[src/rtl/led_rgb_pwm.sv]
// led_rgb_pwm: N_LED RGB LEDs, per-colour PWM with off / steady / blink / breathe modes.
// Define LED_RGB_BREATHE_EN to build breathe mode; otherwise mode 11 acts as steady.
module led_rgb_pwm #(
   parameter int N_LED      = 4,
   parameter int PWM_W      = 8,
   parameter int PRESCALE   = 256,
   parameter int ACTIVE_LOW = 1,
   localparam int AW        = (N_LED > 1) ? $clog2(N_LED) : 1
) (
   input  logic                 fpga_sysclk,
   input  logic                 rst_sys,
   input  logic                 wr_valid,
   output logic                 wr_ready,
   input  logic [AW-1:0]        wr_addr,
   input  logic [1:0]           wr_mode,
   input  logic [3*PWM_W-1:0]   wr_rgb,
   output logic [3*N_LED-1:0]   led_rgb,
   output logic                 period_end
);

   localparam int               PS_W      = (PRESCALE > 1) ? $clog2(PRESCALE) : 1;
   localparam logic [PS_W-1:0]  PS_LAST   = PS_W'(PRESCALE - 1);
   localparam logic [PWM_W-1:0] SLOT_LAST = '1;

   logic [PS_W-1:0]    presc_q, presc_d;
   logic [PWM_W-1:0]   slot_q, slot_d;
   logic [PWM_W:0]     frame_q, frame_d;
   logic               pend_valid_q, pend_valid_d;
   logic [AW-1:0]      pend_addr_q, pend_addr_d;
   logic [1:0]         pend_mode_q, pend_mode_d;
   logic [3*PWM_W-1:0] pend_rgb_q, pend_rgb_d;
   logic [3*N_LED-1:0] on_q, on_d;
   logic               period_end_q;
   logic               tick, wrap;

   always_comb begin
      tick         = (presc_q == PS_LAST);
      wrap         = tick && (slot_q == SLOT_LAST);
      presc_d      = tick ? '0 : presc_q + 1'b1;
      slot_d       = tick ? slot_q + 1'b1 : slot_q;
      frame_d      = wrap ? frame_q + 1'b1 : frame_q;
      pend_valid_d = pend_valid_q;
      pend_addr_d  = pend_addr_q;
      pend_mode_d  = pend_mode_q;
      pend_rgb_d   = pend_rgb_q;
      // A write landing in the period-end cycle is only captured here; it commits next period.
      if (pend_valid_q) begin
         if (wrap) pend_valid_d = 1'b0;
      end else if (wr_valid) begin
         pend_valid_d = 1'b1;
         pend_addr_d  = wr_addr;
         pend_mode_d  = wr_mode;
         pend_rgb_d   = wr_rgb;
      end
   end

   always_ff @(posedge fpga_sysclk or posedge rst_sys) begin
      if (rst_sys) begin
         presc_q      <= '0;
         slot_q       <= '0;
         frame_q      <= '0;
         pend_valid_q <= 1'b0;
         pend_addr_q  <= '0;
         pend_mode_q  <= '0;
         pend_rgb_q   <= '0;
         on_q         <= '0;
         period_end_q <= 1'b0;
      end else begin
         presc_q      <= presc_d;
         slot_q       <= slot_d;
         frame_q      <= frame_d;
         pend_valid_q <= pend_valid_d;
         pend_addr_q  <= pend_addr_d;
         pend_mode_q  <= pend_mode_d;
         pend_rgb_q   <= pend_rgb_d;
         on_q         <= on_d;
         period_end_q <= wrap;
      end
   end

`ifdef LED_RGB_BREATHE_EN
   logic [PWM_W-1:0] env;
   assign env = frame_q[PWM_W] ? ~frame_q[PWM_W-1:0] : frame_q[PWM_W-1:0];
`endif

   for (genvar gi = 0; gi < N_LED; gi++) begin : g_led
      logic [1:0]         mode_q, mode_d;
      logic [3*PWM_W-1:0] rgb_q, rgb_d;
      logic               commit;

      // Out-of-range addresses never match any LED index, so they are silently dropped.
      assign commit = wrap && pend_valid_q && (pend_addr_q == AW'(gi));

      always_comb begin
         mode_d = mode_q;
         rgb_d  = rgb_q;
         if (commit) begin
            mode_d = pend_mode_q;
            rgb_d  = pend_rgb_q;
         end
      end

      always_ff @(posedge fpga_sysclk or posedge rst_sys) begin
         if (rst_sys) begin
            mode_q <= 2'b00;
            rgb_q  <= '0;
         end else begin
            mode_q <= mode_d;
            rgb_q  <= rgb_d;
         end
      end

      for (genvar ci = 0; ci < 3; ci++) begin : g_col
         logic [PWM_W-1:0] duty, eff;
         assign duty = rgb_q[ci*PWM_W +: PWM_W];
`ifdef LED_RGB_BREATHE_EN
         logic [2*PWM_W-1:0] prod;
         assign prod = duty * env;
`endif
         always_comb begin
            eff = duty;
            case (mode_q)
               2'b00:   eff = '0;
               2'b10:   if (frame_q[PWM_W]) eff = '0;
`ifdef LED_RGB_BREATHE_EN
               2'b11:   eff = prod[2*PWM_W-1:PWM_W];
`endif
               default: eff = duty;
            endcase
         end
         // Strict compare: duty 0 never lights, full-scale duty misses only the last slot.
         assign on_d[3*gi + ci] = (eff > slot_q);
      end
   end

   assign wr_ready   = ~pend_valid_q;
   assign period_end = period_end_q;
   assign led_rgb    = on_q ^ {(3*N_LED){ACTIVE_LOW != 0}};

endmodule
[config.mk]
export PLATFORM = asap7
export DESIGN_NAME = led_rgb_pwm
export DESIGN_NICKNAME = d
export VERILOG_FILES = /design/src/rtl/led_rgb_pwm.sv
export SDC_FILE = /design/constraint.sdc
export NUM_CORES = 1
export LEC_CHECK = 0
export ABC_AREA = 0
export BUFFER_PORTS_ARGS = -buffer_cell BUFx2_ASAP7_75t_R
export CAP_MARGIN = 25
export CORE_MARGIN = 3
export CORE_UTILIZATION = 55
export CORNER = TC
export DETAILED_ROUTE_END_ITERATION = 16
export PLACE_DENSITY = 0.74
export SLEW_MARGIN = 30
export SYNTH_ARGS = -nofsm -noshare
export SYNTH_HDL_FRONTEND = slang
export SYNTH_SLANG_ARGS = --single-unit
[constraint.sdc]
# times in ps, capacitances in fF
create_clock -name fpga_sysclk -period 1215 [get_ports fpga_sysclk]
set_input_delay 60.75 -clock fpga_sysclk [delete_from_list [all_inputs] [get_ports fpga_sysclk]]
set_output_delay 60.75 -clock fpga_sysclk [all_outputs]
set_load 1 [all_outputs]
Word level (Yosys, flattened, before mapping)
Index checks and enable logic that the tools add are counted.
{"block": "classes", "addsub": 3, "magnitude_cmp": 12, "eq_ne": 9, "mux": 28, "bitwise_logic": 2, "reduce_logical": 12}
{"cell": "8-bit one-hot mux with 2 select lines", "count": 12}
{"cell": "8-bit two-way mux", "count": 13}
{"cell": "8-bit greater-than comparator", "count": 12}
{"cell": "8-bit by 1-bit adder with 8-bit output, second input constant", "count": 2}
{"cell": "8-bit equality test, second input constant", "count": 2}
{"cell": "2-bit equality test, second input constant", "count": 6}
{"cell": "12-bit NOT", "count": 1}
{"cell": "2-bit logical NOT", "count": 5}
{"cell": "9-bit by 1-bit adder with 9-bit output, second input constant", "count": 1}
{"cell": "1-bit logical AND", "count": 6}
{"cell": "1-bit two-way mux", "count": 3}
{"cell": "2-bit by 1-bit equality test with 1-bit output, second input constant", "count": 1}
{"cell": "2-bit AND reduction", "count": 1}
{"cell": "1-bit NOT", "count": 1}
{"block": "word_totals", "register_bits": 171, "out_inout_bits": 14, "word_cells": 83}

Longest topological paths before layout
{"block": "logic_depth", "depth_word": 4, "ltp_mapped": 11, "depth_no_buf": 7}

Least setup slack after synthesis
OpenSTA, ideal clock, no wires.
{"block": "synth_path", "path_type": "reg2reg", "startpoint": "register presc_q[0]", "endpoint": "register frame_q[8]", "setup_ps": 27.9, "arrival_time_ps": 381.2, "required_time_ps": 1187.1, "setup_slack_ps": 805.9, "path_stages_with_launch": 10, "n_path_buf": 2, "cell_sequence": "DFFASRHQNx1 OR4x1 BUFx6f OR4x1 BUFx6f OR3x2 OR4x2 OR4x2 NOR2x2 XNOR2x1"}
{"block": "synth_via", "elab_chain_len": 2}
{"element": "from (decl)", "line": "25", "source": "logic [PS_W-1:0] presc_q, presc_d;"}
{"element": "from (signal assigned)", "line": "69", "source": "presc_q <= presc_d;"}
{"element": "8-bit equality test", "line": "37", "source": "tick = (presc_q == PS_LAST);"}
{"element": "1-bit logical AND", "line": "38", "source": "wrap = tick && (slot_q == SLOT_LAST);"}
{"element": "to (signal assigned)", "line": "71", "source": "frame_q <= frame_d;"}
{"element": "to (decl)", "line": "27", "source": "logic [PWM_W:0] frame_q, frame_d;"}
No other way between the ends.
A chain may end at the register's enable or synchronous reset.

Worst setup path after layout
{"block": "layout_path", "startpoint": "register slot_q[4]", "endpoint": "register g_led[2].rgb_q[3]"}
{"block": "layout_via", "elab_chain_len": 4}
{"element": "from (decl)", "line": "26", "source": "logic [PWM_W-1:0] slot_q, slot_d;"}
{"element": "from (signal assigned)", "line": "70", "source": "slot_q <= slot_d;"}
{"element": "8-bit equality test", "line": "38"}
{"element": "1-bit logical AND", "line": "38"}
{"element": "named net wrap", "line": "34", "source": "logic tick, wrap;"}
{"element": "1-bit logical AND (2 in series)", "line": "92", "source": "assign commit = wrap && pend_valid_q && (pend_addr_q == AW'(gi));"}
{"element": "to (signal assigned)", "line": "109", "source": "rgb_q <= rgb_d;"}
{"element": "to (decl)", "line": "88", "source": "logic [3*PWM_W-1:0] rgb_q, rgb_d;"}
The timed path passes the listed nets, and every way through them passes these cells.

==> metrics <==
DIE AREA 538 um^2; synth top area cells DFFASRHQNx1 40%, OA21x2 7.8%, NAND2x1 7.3%; grt ovf 0; Die W 23.2 um; # H-tree levels 4; clock-pin slew on the worst setup and hold paths 19 ps; vias in the first global route 10000; io pins 45; die height 23.2 um; Total GRT Usage 8.27%; sequential element share of the synthesized area 39.9%; layout cell share with drive strength beyond 1 32.4%; Yosys cell types 39; max-slew violation count 0; crit path capture type flip-flop; post-CTS sizing 0; setup bufs post-CTS 0; Root Driver BUFx4; core area 287 um^2; leading area contributor after synthesis DFFASRHQNx1; Final Skew 7.01 ps; CP required 1282 ps; FP Rows 62; Fin. Hold Viols 0; P_sw 93.1 uW; Power Internal 180 uW; final non-filler cell area 179 um^2; post-route minimum period 486 ps; setup violators final 0; peak supply drop 1000 uV; max-cap violation count 0; commonest cells in the synthesized netlist 171 x DFFASRHQNx1, 136 x NAND2x1, 124 x OA21x2; Area Overhead vs Synth 10.4%; maximum clock rate 2060 MHz; count leader, synth DFFASRHQNx1; Avg Cell Area, Syn 0.137 um^2; unrepaired setup endpoints after global routing no; placed cell area 171 um^2; top-area cell type share of the netlist area 39.9%; Hold-fix buffers, CTS 30; Seq pwr share 42.3%; post-detailed-routing wire length 3750 um; Hold Crit Class in2async; drt initial violations 381; Nets 1400; Remaining DRCs 0; initial core utilization 56.6%; Max-slew headroom 38.6%; Cells after Synth 1189; routed len/inst 2.49 um; CP Class reg2reg; asr flop ratio synth 100%; worst r2r path cells 7; clock power share 51.1%; placed wire-length estimate 2480 um; clock sinks 171; power per cell area 1520 nW/um^2; pin count of the biggest net entering global routing 119; Post-DRT Antenna Nets 0; Worst Tran Pin Value 197 ps; final period utilization 40.0%; CTS tree built; DR vias 11900; CTS Buf Count 17; YS warnings 1; Final TNS setup 0 ps; # diodes 0; startpoint types flip-flop; Gate power share 6.6%; cell area after synthesis 163 um^2; Clk Latency, worst-skew pair 90 ps; Static Leak 0.158 uW; outcome finished, final reports clean; Sw Share 34.0%; Port-buffer cells 44; first-pass GRT wire length 5630 um; Avg Vias per Cell 7.91; Post-synth top flop DFFASRHQNx1; Routability Congestion 0.564; CTS max path bufs 2; Worst Path Max Fanout 52; Seq cells post-synth 171; drt first pass iters 4; arrival time worst endpoint 553 ps
[power by group through the flow]
| stage | Combinational [uW] | Clock [uW] | Sequential [uW] |
|---|---|---|---|
| detailed placement | 15.4 | 0 | 118 |
| global route | 19.4 | 146 | 116 |
| global placement | 15.2 | 0 | 118 |
| CTS | 17.0 | 141 | 115 |
| floorplan | 17.8 | 0 | 110 |
| finish | 18.1 | 140 | 116 |
[worst max-delay path, stage by stage (launching register included)]
cell         delay [ps]
DFFASRHQNx1         131
OR3x1                55
OR4x2                53
NOR2x1               22
AND2x2               31
AND3x1               25
BUFx3                59
OA21x2               47
[per-layer routing]
layer / global-route usage, % / up-vias / wire length (um)
M4: 3.20 / 49 / 502
M1: - / 4327 / -
M7: 0 / - / 0
M3: 16.0 / 871 / 1830
M5: 1.55 / 2 / 60
M2: 19.5 / 6668 / 1360
M6: 0 / 0 / 0
[registers in the layout (all words and copies together), names as in the netlist]
| register | cells |
|---|---|
| g_led.mode_q | 8 |
| on_q | 12 |
| pend_valid_q | 1 |
| pend_rgb_q | 24 |
| slot_q | 8 |
| pend_addr_q | 2 |
| period_end | 1 |
| presc_q | 8 |
| g_led.rgb_q | 96 |
| frame_q | 9 |
| pend_mode_q | 2 |
[cell type report]
class	count	area, um^2
fillers	1511	108
well taps	124	3.62
flip-flops and latches	171	64.8
clock inverters	13	1.97
multi-input cells	832	86.4
repair buffers	91	7.81
tie cells	171	7.48
inverters	85	3.76
clock buffers	19	3.65
[worst paths after layout]
path	start	slack, ps	to
setup / recovery	slot_q[4]	729	g_led[2].rgb_q[3]
hold / removal	rst_sys	5	frame_q[7]
setup reg to reg	slot_q[4]	729	g_led[2].rgb_q[3]
hold reg to reg	presc_q[0]	62	presc_q[0]
max in group asynchronous	rst_sys	1005	g_led[0].rgb_q[3]
min in group fpga_sysclk	wr_rgb[2]	9	pend_rgb_q[2]
[kinds of logic (layout without fill, tap and decap cells)]
logic type,after synthesis,in the layout,share of synthesized area (%)
simple gates,376,376,20.9
buf+inv,185,208,7.00
xor+xnor,46,46,4.55
other cells,1,171,0.0269
compound gates,399,399,26.8
flops,171,171,39.9
fa+ha+maj,11,11,0.887
[layout by cell type, fill, tap and decap left out, types with 4 or more instances in the layout]
| master | count |
|---|---|
| DFFASRHQNx1 | 171 |
| NAND3x1 | 4 |
| AND3x1 | 28 |
| MAJx2 | 11 |
| OR4x2 | 4 |
| AOI21x1 | 46 |
| AO211x2 | 4 |
| NAND2x1 | 136 |
| INVx1 | 84 |
| OR3x1 | 43 |
| OR5x1 | 4 |
| AND4x1 | 12 |
| BUFx6f | 4 |
| AND2x2 | 79 |
| OAI21x1 | 19 |
| BUFx3 | 11 |
| XNOR2x2 | 26 |
| AO21x1 | 93 |
| AO32x1 | 40 |
| BUFx10 | 17 |
| OR4x1 | 25 |
| AO221x1 | 8 |
| INVx3 | 4 |
| OA211x2 | 44 |
| AO22x1 | 10 |
| BUFx2 | 75 |
| OR2x2 | 9 |
| NOR2x1 | 30 |
| XOR2x2 | 19 |
| OA21x2 | 124 |
| TIEHIx1 | 171 |
[per-stage QoR]
step / utilization [%] / std cells / worst slack, ps / power, uW / hold slack [ps]
floorplan: - / 1359 / 688 / 128 / 55.5
finish: 62.4 / 1506 / 729 / 274 / 4.51
CTS: 62.1 / 1504 / 749 / 273 / 7.20
global route: 62.4 / 1506 / 725 / 281 / 2.47
detailed placement: 59.4 / 1442 / 754 / 133 / 58.5
global placement: 59.3 / 1440 / 756 / 133 / 57.0
Note: power is estimated with default switching activity, not from simulation.
